$ cat src/rtl/sdram_wr_arbiter.sv
// rtl/sdram_wr_arbiter.sv - round-robin arbiter sharing the SDRAM write channel between two pixel writers
//
// Purpose: grants the single SDRAM controller write port to either the draw
// path (requester 0) or the auxiliary writer (requester 1), one transaction at
// a time. No new grant is issued while the LCD refresh read is busy or while
// the arbiter is disabled. A watchdog aborts a transaction whose done pulse
// never arrives.
//
// Ports:
//   clk, rst_n             clock, asynchronous active-low reset
//   en, iRd_Busy           new-grant enable / LCD refresh read busy
//   iReq0/iAddr0/iData0    requester 0 level request, address, pixel
//   oDone0                 requester 0 one-cycle completion pulse
//   iReq1/iAddr1/iData1    requester 1 level request, address, pixel
//   oDone1                 requester 1 one-cycle completion pulse
//   oSDRAM_Wr_Req/Addr/Data  registered write request to the SDRAM controller
//   iSDRAM_Wr_Done         one-cycle write-done pulse from the controller
//   oGrant                 one-hot current owner, 00 when idle
//   oErr_Timeout, iClr_Err sticky watchdog flag and its clear
module sdram_wr_arbiter #(
  parameter int ADDR_W      = 24,
  parameter int DATA_W      = 16,
  parameter int TIMEOUT_CYC = 4096
) (
  input  logic              clk,
  input  logic              rst_n,
  input  logic              en,
  input  logic              iRd_Busy,
  input  logic              iReq0,
  input  logic [ADDR_W-1:0] iAddr0,
  input  logic [DATA_W-1:0] iData0,
  output logic              oDone0,
  input  logic              iReq1,
  input  logic [ADDR_W-1:0] iAddr1,
  input  logic [DATA_W-1:0] iData1,
  output logic              oDone1,
  output logic              oSDRAM_Wr_Req,
  output logic [ADDR_W-1:0] oSDRAM_Wr_Addr,
  output logic [DATA_W-1:0] oSDRAM_Wr_Data,
  input  logic              iSDRAM_Wr_Done,
  output logic [1:0]        oGrant,
  output logic              oErr_Timeout,
  input  logic              iClr_Err
);

  localparam int CNT_W = (TIMEOUT_CYC > 1) ? $clog2(TIMEOUT_CYC) : 1;
  localparam logic [CNT_W-1:0] CNT_LAST = CNT_W'(TIMEOUT_CYC - 1);

  typedef enum logic [1:0] {
    IDLE      = 2'd0,
    WAIT_DONE = 2'd1,
    RELEASE   = 2'd2
  } state_t;

  state_t           state;
  state_t           stateNext;
  logic             lastServed;   // 1: requester 1 was served most recently
  logic [CNT_W-1:0] wdCnt;
  logic             grantNow;
  logic             pick1;
  logic             finish;
  logic             timeoutHit;

  // Next-state and control decode
  always_comb begin
    stateNext  = state;
    grantNow   = 1'b0;
    finish     = 1'b0;
    timeoutHit = 1'b0;
    // Requester 1 wins when alone, or on a tie when requester 0 was served last
    pick1      = iReq1 && (!iReq0 || !lastServed);
    case (state)
      IDLE: begin
        if (en && !iRd_Busy && (iReq0 || iReq1)) begin
          grantNow  = 1'b1;
          stateNext = WAIT_DONE;
        end
      end
      WAIT_DONE: begin
        // A real done on the last watchdog cycle counts as a normal completion
        if (iSDRAM_Wr_Done) begin
          finish    = 1'b1;
          stateNext = RELEASE;
        end else if (wdCnt == CNT_LAST) begin
          finish     = 1'b1;
          timeoutHit = 1'b1;
          stateNext  = RELEASE;
        end
      end
      RELEASE: begin
        // Owner is still dropping its request level; ignore requests here
        stateNext = IDLE;
      end
      default: begin
        stateNext = IDLE;
      end
    endcase
  end

  always_ff @(posedge clk or negedge rst_n) begin
    if (!rst_n) begin
      state <= IDLE;
    end else begin
      state <= stateNext;
    end
  end

  always_ff @(posedge clk or negedge rst_n) begin
    if (!rst_n) begin
      oSDRAM_Wr_Req  <= 1'b0;
      oSDRAM_Wr_Addr <= '0;
      oSDRAM_Wr_Data <= '0;
      oGrant         <= 2'b00;
      oDone0         <= 1'b0;
      oDone1         <= 1'b0;
      oErr_Timeout   <= 1'b0;
      lastServed     <= 1'b1;
      wdCnt          <= '0;
    end else begin
      oDone0 <= 1'b0;
      oDone1 <= 1'b0;

      if (grantNow) begin
        oSDRAM_Wr_Addr <= pick1 ? iAddr1 : iAddr0;
        oSDRAM_Wr_Data <= pick1 ? iData1 : iData0;
        oGrant         <= pick1 ? 2'b10 : 2'b01;
        oSDRAM_Wr_Req  <= 1'b1;
        wdCnt          <= '0;
      end else if (state == WAIT_DONE && !finish) begin
        wdCnt <= wdCnt + CNT_W'(1);
      end

      if (finish) begin
        oSDRAM_Wr_Req <= 1'b0;
        oDone0        <= oGrant[0];
        oDone1        <= oGrant[1];
        lastServed    <= oGrant[1];
      end

      if (state == RELEASE) begin
        oGrant <= 2'b00;
      end

      // Setting the flag takes priority over a simultaneous clear
      if (timeoutHit) begin
        oErr_Timeout <= 1'b1;
      end else if (iClr_Err) begin
        oErr_Timeout <= 1'b0;
      end
    end
  end

endmodule
$ cat config.mk
export PLATFORM = ihp-sg13g2
export DESIGN_NAME = sdram_wr_arbiter
export DESIGN_NICKNAME = d
export VERILOG_FILES = /design/src/rtl/sdram_wr_arbiter.sv
export SDC_FILE = /design/constraint.sdc
export NUM_CORES = 1
export LEC_CHECK = 0
export ABC_AREA = 1
export CAP_MARGIN = 5
export CORE_MARGIN = 20
export CORE_UTILIZATION = 50
export CTS_CLUSTER_DIAMETER = 80
export DETAILED_ROUTE_END_ITERATION = 10
export DONT_BUFFER_PORTS = 1
export GPL_TIMING_DRIVEN = 0
export PLACE_DENSITY_LB_ADDON = 0.25
export SYNTH_ARGS = -nofsm -noshare
export SYNTH_HDL_FRONTEND = slang
export SYNTH_SLANG_ARGS = --single-unit
$ cat constraint.sdc
create_clock -name clk -period 1.85 [get_ports clk]
set_input_delay 0.0925 -clock clk [delete_from_list [all_inputs] [get_ports clk]]
set_output_delay 0.0925 -clock clk [all_outputs]
set_load 0.005 [all_outputs]
**After elaboration in Yosys (flattened, before gate mapping)**

Index checks and enable logic that the tools add are counted.

- Add/subtract/negate cells: 1
- Equal/unequal tests: 5
- Multiplexer cells: 24
- Reductions and logical operators: 16

Operators with widths:

| kind | number |
|---|---|
| $mux W12 | 2 |
| $mux W24 | 1 |
| $mux W16 | 1 |
| $mux W1 | 13 |
| $add A12 B1 Y12 const B | 1 |
| $eq A12 B12 Y1 const B | 1 |
| $mux W2 | 6 |
| $reduce_bool A2 Y1 | 4 |
| $logic_and A1 B1 Y1 | 4 |
| $logic_not A1 Y1 | 4 |
| $pmux W2 S2 | 1 |
| $ne A3 B3 Y1 const B | 1 |
| $eq A2 B1 Y1 const B | 1 |
| $eq A2 B2 Y1 const B | 1 |
| $logic_not A2 Y1 | 1 |
| $logic_or A1 B1 Y1 | 2 |
| $ne A2 B2 Y1 const B | 1 |
| $reduce_and A2 Y1 | 1 |

- Register bits: 61
- Input port bits: 88
- Output and inout bits: 46
- Word-level logic and storage cells: 56

**Longest topological paths before layout**

Gate-level depths: netlist of the first run.

- Depth after elaboration: 8
- Mapped depth: 10
- Depth with buffers taken out: 9

**Worst setup path after synthesis of the first run**

No wires, ideal clock.

- Path type: flip-flop to flip-flop
- From: register wdCnt[0]
- To: register wdCnt[5]
- Setup time: 121 ps
- Data arrival time: 1151 ps
- Required time: 1729 ps
- Slack: 578 ps
- Cell stages (with the launch flop): 11
- Path buffers: 2
- Period minus slack after synthesis: 1272 ps
- Cells stage by stage: dfrbpq_1 nand2_2 nor3_2 nand4_1 nor3_2 nand4_1 buf_4 nand2_2 buf_8 nand3_1 nand2_1

- Cells in the longest elaborated chain, start to end: 7
- Elaborated cells on any way between the ends: 10
- Those cells by class: add/sub (1); eq/ne (1); mux (5); reduce/logical (3)

Ends and longest elaborated chain:

| what | RTL line | text |
|---|---|---|
| start, declared | 58 | `logic [CNT_W-1:0] wdCnt;` |
| start signal, assigned | 130 | `wdCnt <= wdCnt + CNT_W'(1);` |
| branches (longest 7 deep; another with $add A12 B1 Y12) | -- |  |

Parallel ways; which one is timed is not known. The select of a mux whose other input is x is not followed.
A chain may end at the register's enable or synchronous reset.

**Worst setup path in the final report of the first run**

- From: register state[1]
- To: register oSDRAM_Wr_Data[15]

- Cells in the longest elaborated chain, start to end: 2

Ends and longest elaborated chain:

| what | RTL line | text |
|---|---|---|
| start, declared | 55 | `state_t state;` |
| start signal, assigned | 104 | `state <= stateNext;` |
| $logic_not A2 Y1 | 72 | `case (state)` |
| $mux W1 | 72 |  |
| end signal, assigned | 125 | `oSDRAM_Wr_Data <= pick1 ? iData1 : iData0;` |
| end, declared | 39 | `output logic [DATA_W-1:0] oSDRAM_Wr_Data,` |

Every way passes these cells.

==> results by group, run 1 <==
Run status
  – Status: finished with violations
  – Failing checks: fanout limit

Synth
  – Multiplexer area fraction after synthesis: 0%
  – Flops & latches, synth: just over 60
  – Synth cell types: 19
  – Most numerous cell in the Yosys netlist: nand2_1
  – Post-Syn Instances: approximately 350
  – Yosys warns: 1
  – Top cell type's share of synthesized area: a little under three fifths
  – Syn nets: 441
  – Top post-synthesis cells by count: nand2_1, inv_1, dfrbpq_1, a21oi_1, a22oi_1
  – Mapped cell area: 0.005351 mm^2
  – Synth area leader: dfrbpq_1
  – Syn_area_per_cell: roughly 15 um^2
  – Main combinational cell family by area after synthesis: compound AO/OA/AOI/OAI gates
  – Top cells by area, synth: dfrbpq_1, nand2_1, a21oi_1
  – Post-synthesis xor/xnor area fraction: less than 1%
  – Fraction of the mapped netlist area in simple logic gates: around 17%
  – Post-synthesis sequential area ratio: 55.87%
  – Synth Flop Type: dfrbpq_1
  – Post-synthesis compound-gate area fraction: between 10% and 20%

Detailed routing
  – Via Count: 3,020
  – Vias per inst: a little over 6
  – Final ANT Viol Nets: 0
  – Post-Route WL: 14,930 um
  – Initial DRC count: about 250
  – Drt pass-1 iters: 4
  – DR DRC count: 0
  – Routed wire length per instance: a little over 30 um

Timing
  – Min Hold Slack: ~0.14 ns
  – Setup TNS: 0 ns
  – Fmax: roughly 0.59 GHz
  – Final Hold Vio Count: 0
  – Unrepaired setup endpoints after global routing: false
  – Slew Limit Headroom: 90.86%
  – Post-Route Skew: around 0.0036 ns
  – Minimum clock period: ~1.7 ns
  – Max-fanout violation count: 1
  – Final setup violation count: 0
  – Slew Limit Fails: 0
  – Slew @ Worst Pin: between 0.2 and 0.25 ns
  – Period utilization: between 90% and 100%

Global route
  – Grt Metal3 use: around 14%
  – First-pass GRT wire length: about 22,000 um
  – Top Usage Layer GRT: Metal2
  – Initial antenna violation count: 0
  – Vias in the first global route: ~3,000
  – Metal4 Usage GRT: less than 1%
  – Grt total ovfl: 0
  – Largest net degree at the start of global routing: 62
  – Metal2 Use GR: between 20% and 30%
  – GRT Util Overall: about a tenth

Clock network
  – Root Buffer: buf_4
  – TritonCTS Buffers: 17
  – CTS tree: built
  – # clock sinks: 61
  – Clock Pin Slew Worst Setup and Hold Paths: around 0.03 ns
  – Worst-Skew Late Latency: approximately 0.32 ns
  – H-Tree Depth: 4
  – Clk buf depth: 2

Place
  – Placer Congestion: 0.5520
  – Dpl cell area: approximately 0.0055 mm^2
  – Port Buf Inserts: 0
  – Placed insts: 374
  – HPWL after DPL: 9643 um

Cells and area
  – Multi-input combinational cell area: 0.001823 mm^2
  – Reg area: 0.002988 mm^2
  – Layout cell share with drive strength beyond 1: about 5.7%
  – Final core utilization: 72.43%
  – Count of nets after finishing: around 570
  – Layout Area Growth over Synthesis: 37.30%
  – Final instance area: roughly 0.0073 mm^2
  – Fillcell total: ~410
  – Non-filler cells, final: a little under 500
  – N_diodes: 0

Critical path
  – Crit path DAT: about 1.9 ns
  – Worst-path maximum fanout: 8
  – CP max stage delay: roughly 0.41 ns
  – Crit end category: flip-flop
  – CP Buf/Inv Count: 7
  – Largest delay share family, worst path: buffers and inverters
  – Crit-path slowest cell: dlygate4sd3_1
  – Critical setup path kind: flip-flop to flip-flop
  – Critical path required time: a little over 2 ns
  – CP Launch Type: flip-flop
  – Worst path cell trace: nor2_1 > nand2_1 > buf_1 > buf_2 > buf_1 > buf_2 > buf_1 > buf_2 > a22oi_1 > dlygate4sd3_1

Pwr
  – Pwr dens: about 540 mW/mm^2
  – Pleak: 0.2439 uW
  – Peak VDD IR: 5.887 mV

Floorplan
  – Die Y-Extent: around 140 um
  – Rows: 26
  – Chip width: 143.4 um
  – Tap cells: 0
  – Die ar.: 0.02058 mm^2
  – Initial core utilization: ~53%
  – Io pins: roughly 130
  – Core region area: 0.01014 mm^2

Run
  – Max Cap Violations: 0

Min path
  – Worst hold path class: input port to flip-flop
-- state kept, by name (all words and copies together) (netlist names) --
register        flops
wdCnt              12
oErr_Timeout        1
oDone0              1
oGrant              2
oSDRAM_Wr_Data     16
state               2
oDone1              1
oSDRAM_Wr_Req       1
lastServed          1
oSDRAM_Wr_Addr     24
-- worst reg2reg max path, delay by kind of cell (launching register included) --
kind | cells | stage delay (ns)
buffers and inverters | 7 | 1.18
DFF | 1 | 0.21
AOI/OAI and AO/OA | 1 | 0.10
and+or+nand+nor | 2 | 0.09
-- final cells by class --
| class | count | share of cell area, % |
|---|---|---|
| clock inverters | 3 | 0.2223 |
| multi-input cells | 205 | 24.82 |
| clock buffers | 17 | 5.335 |
| inverters | 65 | 4.841 |
| plain buffers | 22 | 2.494 |
| flip-flops and latches | 61 | 40.68 |
| repair buffers | 114 | 21.61 |
-- repair_timing --
item / in CTS / in global routing
gates resized for setup: 0 / 4
hold buffers: 83 / 0
endpoints found under the hold margin: 106 / 0
setup endpoints to repair: 0 / 11
setup buffers: 0 / 1
-- metrics by stage --
step	total power, uW	worst slack [ns]
6_report	3970	0.1517
5_1_grt	4128	0.004091
3_3_place_gp	2645	0.4366
2_1_floorplan	2517	0.5780
4_1_cts	3953	0.009451
3_5_place_dp	2685	0.1745
-- cells by family after synthesis --
group / count (synthesis)
compound gates: 93
xor+xnor: 1
buf+inv: 87
flops: 61
simple gates: 111
-- per-layer routing --
layer   up-vias  routed length [um]
Metal2     1396                7554
Metal5        -                   4
Metal4        2                1001
Metal1     1486                   -
Metal3      136                6370
-- power by group --
group / internal [uW] / total, uW / switching (uW)
Clock: 654 / 1020 / 370
Sequential: 2150 / 2310 / 159
Combinational: 344 / 635 / 291
-- layout by cell type (no fill, tap or decap) --
master and instances:
a22oi_1 40, nand4_1 6, nor3_1 4, xor2_1 1, dlygate4sd3_1 83, nand3_1 14, nor2b_1 1, dfrbpq_1 61
buf_8 17, o21ai_1 3, buf_1 47, buf_2 4, nand2_2 2, nor3_2 2, inv_1 67, nand2_1 66
a21oi_1 49, inv_2 1, a221oi_1 1, nor2_1 16, buf_4 2
-- path summary, 6_finish.rpt --
path	from	end	slack, ns	cells past startpoint
worst max register to register	state[1]	oSDRAM_Wr_Data[15]	0.15	10
worst max-delay path	state[1]	oSDRAM_Wr_Data[15]	0.15	10
max in group asynchronous	rst_n	oSDRAM_Wr_Addr[4]	0.82	4
worst min-delay path	iReq1	oGrant[1]	0.14	5
worst min register to register	lastServed	lastServed	0.29	2
min in group asynchronous	rst_n	wdCnt[1]	0.48	2
(Power assumes the default switching activity.)
==> run 2: changes to the inputs <==
Settings changed: CORE_UTILIZATION 50 to 35.
==> run 2 against run 1 <==
  * The flow still finishes with violations (fanout limit)
  * Maximum frequency shrank 0.57%
  * Worst setup slack got worse by 0.0097 ns
  * Non-clock buffer count rose by 1
  * Sequential cell count is the same
  * Combinational power is 12% lower
  * Hold slack got worse by 0.025 ns
  * Die area grew 30%
  * Clock power about the same
  * Register-to-register slack is essentially flat
  * Sequential power about the same
==> results by group, run 2 (same netlist as run 1, synthesis figures left out) <==
Run status
  – Status: finished with violations
  – Failing checks: fanout limit

Critical path
  – Reg2Reg Capture Point: oSDRAM_Wr_Data[12]
  – Worst r2r path cells: 9
  – Worst reg2reg setup slack: between 0.1 and 0.15 ns
  – Critical path required time: ~2 ns
  – Crit path launch: state[1]
  – Worst-path maximum fanout: 8
  – CP Launch Type: flip-flop
  – Critical setup path kind: flip-flop to flip-flop
  – Crit end category: flip-flop
  – Reg-to-Reg Start: state[1]
  – Crit path DAT: around 1.9 ns
  – Crit path capture: oSDRAM_Wr_Data[12]

Min path
  – Hold Crit Start: iReq1
  – Worst hold path class: input port to flip-flop

Floorplan
  – Tap cells: 0
  – Initial core utilization: around 36%
  – Die Y-Extent: approximately 160 um
  – Core region area: ~0.015 mm^2
  – Die ar.: approximately 0.027 mm^2
  – Chip width: around 160 um
  – Io pins: ~130
  – Rows: 32

Timing
  – Final setup violation count: 0
  – Slew Limit Headroom: approximately nine tenths
  – Setup TNS: 0 ns
  – Period utilization: between 90% and 100%
  – Unrepaired setup endpoints after global routing: false
  – Final Hold Vio Count: 0
  – Slew Limit Fails: 0
  – Minimum clock period: around 1.7 ns
  – Max-fanout violation count: 1
  – Post-Route Skew: 0.003579 ns
  – Fmax: between 0.5 and 0.6 GHz
  – Slew @ Worst Pin: 0.2431 ns
  – Min Hold Slack: 0.1113 ns

Pwr
  – Peak VDD IR: 5.277 mV
  – Pwr dens: about 530 mW/mm^2
  – Tot Pwr: between 3000 and 4000 uW
  – Pleak: about 0.53 uW

Cells and area
  – Most frequent cells in the layout: dlygate4sd3_1, inv_1, nand2_1
  – Final core utilization: between 40% and 50%
  – Non-filler cells, final: 488
  – Regs by FF count: oSDRAM_Wr_Addr (24), oSDRAM_Wr_Data (16), wdCnt (12)
  – Layout Area Growth over Synthesis: 37.37%
  – Largest register FFs: 24
  – Count of nets after finishing: 575
  – N_diodes: 0
  – Most common cell after layout, fill and taps aside: dlygate4sd3_1
  – Biggest register: oSDRAM_Wr_Addr
  – Layout cell share with drive strength beyond 1: around 5.3%

Detailed routing
  – Post-Route WL: about 15,000 um
  – Final ANT Viol Nets: 0
  – Initial DRC count: approximately 110
  – DR DRC count: 0
  – Routed wire length per instance: between 30 and 40 um
  – Via Count: ~2,900
  – Drt pass-1 iters: 4
  – Vias per inst: between 5 and 6

Global route
  – Initial antenna violation count: 0
  – First-pass GRT wire length: between 20,000 and 25,000 um
  – Grt total ovfl: 0
  – Vias in the first global route: 2,902
  – GRT Util Overall: around 7.4%
  – Largest net degree at the start of global routing: 62

Clock network
  – Worst-Skew Late Latency: 0.33 ns
  – CTS tree: built
  – Root Buffer: buf_4
  – # clock sinks: between 60 and 70
  – Clk buf depth: 2
  – TritonCTS Buffers: 17
  – H-Tree Depth: 4
  – Clock Pin Slew Worst Setup and Hold Paths: about 0.03 ns

Place
  – Placer Congestion: roughly 0.53
  – HPWL after DPL: ~10,000 um
  – Placed insts: about 370
  – Port Buf Inserts: 0

Run
  – Max Cap Violations: 0
-- run 2: cell count changes in the layout (fill, tap and decap cells not counted), sizes merged --
| cell | change |
|---|---|
| buf | +1 |
-- run 2: cell type report --
type	count	area, um^2
plain buffers	22	183.3
clock inverters	3	16.33
multi-input cells	205	1823
flip-flops and latches	61	2988
inverters	65	355.6
clock buffers	17	391.9
fillers	833	7571
repair buffers	115	1591
-- run 2: stage by stage --
stage | worst slack, ns | cell area (um^2)
floorplan | 0.5780 | 5351
global placement | 0.3936 | 5351
detailed placement | 0.1582 | 5503
CTS | 0.009876 | 7267
global route | 0.03634 | 7350
finish | 0.1420 | 7350
-- run 2: timing repair --
item,CTS,global route
hold buffers,83,0
resized for setup,0,1
setup endpoints to repair,0,7
setup buffers,0,1
hold endpoints to repair,107,0
-- run 2: how the worst min path moves through the flow --
| stage | end | cells after the start |
|---|---|---|
| 2_1_floorplan | oErr_Timeout | 1 |
| 3_3_place_gp | oErr_Timeout | 1 |
| 3_5_place_dp | oErr_Timeout | 1 |
| 4_1_cts | oGrant[0] | 4 |
| 5_1_grt | oGrant[0] | 4 |
| 6_report | oGrant[0] | 4 |
-- run 2: critical path: stages, from the launching register on --
cell and delay [ns]:
dfrbpq_1 0.21, nor2_1 0.05, nand2_1 0.04, buf_1 0.08, buf_1 0.17, buf_1 0.16
buf_1 0.23, buf_1 0.16, a22oi_1 0.09, dlygate4sd3_1 0.39
-- run 2: power breakdown --
group          internal (uW)  total, uW  switching (uW)
sequential              2150       2310             156
clock                    655       1040             381
combinational            295        559             264
-- run 2: metal layers --
metal / global-route usage, % / wire length, um / vias to the layer above
Metal4: 0 / 259 / 0
Metal5: 0 / 0 / -
Metal3: 11.14 / 6602 / 53
Metal2: 19.41 / 8347 / 1376
Metal1: - / - / 1481
==> run 3: changes to the inputs <==
Settings changed: PLACE_DENSITY_LB_ADDON 0.25 to unset.
==> run 3 against run 2 <==
  * Wire length rose by 0.96%
  * Largest power group unchanged
  * Global-route usage up 0.22 points
  * Clock skew decreased by 0.00065 ns
  * Critical path depth stayed put
  * Count of clock-buffer cells in the layout stayed put
  * Largest cell class unchanged
  * The run still ends with fanout limit unresolved
==> results by group, run 3 (same netlist as run 1, synthesis figures left out) <==
Run status
  – Status: finished with violations
  – Failing checks: fanout limit

Timing
  – Final Hold Vio Count: 0
  – Setup TNS: 0 ns
  – Period utilization: approximately 94%
  – Slew @ Worst Pin: 0.2455 ns
  – Slew Limit Fails: 0
  – Unrepaired setup endpoints after global routing: false
  – Minimum clock period: between 1.5 and 2 ns
  – Max-fanout violation count: 1
  – Slew Limit Headroom: 90.21%
  – Fmax: about 0.58 GHz
  – Post-Route Skew: about 0.0029 ns
  – Final setup violation count: 0

Critical path
  – Critical path required time: between 2 and 2.5 ns
  – Worst path depth: 9
  – Crit-path slowest cell: dlygate4sd3_1
  – Worst-path maximum fanout: 8
  – CP Buf/Inv Count: 6
  – Reg-to-Reg Start: state[1]
  – Crit path launch: state[1]
  – Crit path capture: oSDRAM_Wr_Addr[18]
  – Crit end category: flip-flop
  – Largest delay share family, worst path: buffers and inverters
  – Most used cell, CP: buf_1
  – Crit path DAT: between 1.5 and 2 ns
  – CP Launch Type: flip-flop
  – Critical setup path kind: flip-flop to flip-flop
  – CP max stage delay: ~0.39 ns
  – Worst r2r path cells: 9
  – Worst reg2reg setup slack: approximately 0.11 ns
  – Worst path cell trace: nor2_1 > nand2_1 > buf_1 > buf_1 > buf_1 > buf_1 > buf_1 > a22oi_1 > dlygate4sd3_1
  – Reg2Reg Capture Point: oSDRAM_Wr_Addr[18]

Cells and area
  – Largest register FFs: 24
  – N_diodes: 0
  – Fillcell total: 840
  – Layout Area Growth over Synthesis: 37.17%
  – Biggest register: oSDRAM_Wr_Addr
  – Regs by FF count: oSDRAM_Wr_Addr (24), oSDRAM_Wr_Data (16), wdCnt (12)
  – Most frequent cells in the layout: dlygate4sd3_1, inv_1, nand2_1
  – Count of nets after finishing: around 570
  – Layout cell share with drive strength beyond 1: under 10%
  – Most common cell after layout, fill and taps aside: dlygate4sd3_1

Global route
  – Grt Metal3 use: 11.09%
  – Metal2 Use GR: 20.01%
  – Grt total ovfl: 0
  – First-pass GRT wire length: about 22,000 um
  – Vias in the first global route: approximately 3,000
  – GRT Util Overall: between 7 and 8%
  – Top Usage Layer GRT: Metal2
  – Initial antenna violation count: 0
  – Largest net degree at the start of global routing: a little over 60
  – Metal4 Usage GRT: less than 1%

Detailed routing
  – Final ANT Viol Nets: 0
  – Routed wire length per instance: 31.53 um
  – Post-Route WL: between 15,000 and 20,000 um
  – Drt pass-1 iters: 4
  – Via Count: just over 3,000
  – DR DRC count: 0
  – Vias per inst: between 6 and 7
  – Initial DRC count: approximately 150

Floorplan
  – Chip width: around 160 um
  – Io pins: about 130
  – Tap cells: 0
  – Die Y-Extent: about 160 um
  – Rows: 32
  – Core region area: about 0.015 mm^2
  – Initial core utilization: approximately 36%
  – Die ar.: around 0.027 mm^2

Place
  – HPWL after DPL: 10,300 um
  – Placer Congestion: approximately 0.55
  – Port Buf Inserts: 0

Clock network
  – Root Buffer: buf_4
  – Clock Pin Slew Worst Setup and Hold Paths: 0.03 ns
  – Resized cells post-CTS: 0
  – Clk buf depth: 2
  – Worst-Skew Late Latency: approximately 0.33 ns
  – H-Tree Depth: 4
  – CTS tree: built
  – # clock sinks: 61
  – TritonCTS Buffers: 17

Min path
  – Worst hold path class: input port to flip-flop

Pwr
  – Pwr dens: 530.9 mW/mm^2
  – Tot Pwr: around 3900 uW
  – Pleak: around 0.53 uW
  – Peak VDD IR: approximately 7.8 mV

Run
  – Max Cap Violations: 0
==> run 3: how the worst min path moves through the flow <==
stage	slack (ns)	endpoint	cells past startpoint	from
floorplan	0.17	oErr_Timeout	1	iClr_Err
global placement	0.18	oErr_Timeout	1	iClr_Err
detailed placement	0.19	oErr_Timeout	1	iClr_Err
CTS	0.13	oGrant[0]	4	iReq1
global route	0.17	oGrant[0]	4	iReq1
finish	0.14	oGrant[0]	4	iReq1
==> run 3: cell type report <==
type	instances	area [um^2]	area share [%]
plain buffers	22	183.3	2.497
clock buffers	17	391.9	5.340
clock inverters	3	16.33	0.2225
inverters	65	355.6	4.845
multi-input cells	205	1823	24.85
flip-flops and latches	61	2988	40.72
repair buffers	114	1580	21.53
==> run 3: timing repair <==
| item | CTS | global route |
|---|---|---|
| hold buffers | 83 | 0 |
| setup buffers | 0 | 0 |
| hold endpoints to repair | 105 | 0 |
==> run 3: per-stage QoR <==
stage               setup WS (ns)  utilization, %  instance area [um^2]  std cells  hold WS (ns)
floorplan                  0.5780               -                  5351        353        0.1734
global placement           0.4094           35.86                  5351        353        0.1775
detailed placement         0.2070           36.88                  5503        374        0.1887
CTS                       0.01169           48.70                  7267        477        0.1324
global route            0.0007787           49.19                  7339        487        0.1719
finish                     0.1119           49.19                  7339        487        0.1411
==> run 3: metal layers <==
layer   vias up  wire length, um
Metal1     1481                -
Metal2     1417             7946
Metal3      118             6615
Metal4        0              793
Metal5        -                0
==> run 3: report_power, final <==
| part | internal (uW) | total [uW] | switching, uW |
|---|---|---|---|
| sequential | 2150 | 2310 | 157 |
| clock | 654 | 1030 | 372 |
| combinational | 289 | 561 | 272 |
==> run 3: tightest hold or removal path, stage by stage <==
cell and delay [ns]:
o21ai_1 0.04, buf_1 0.13, nor2_1 0.11, a221oi_1 0.05
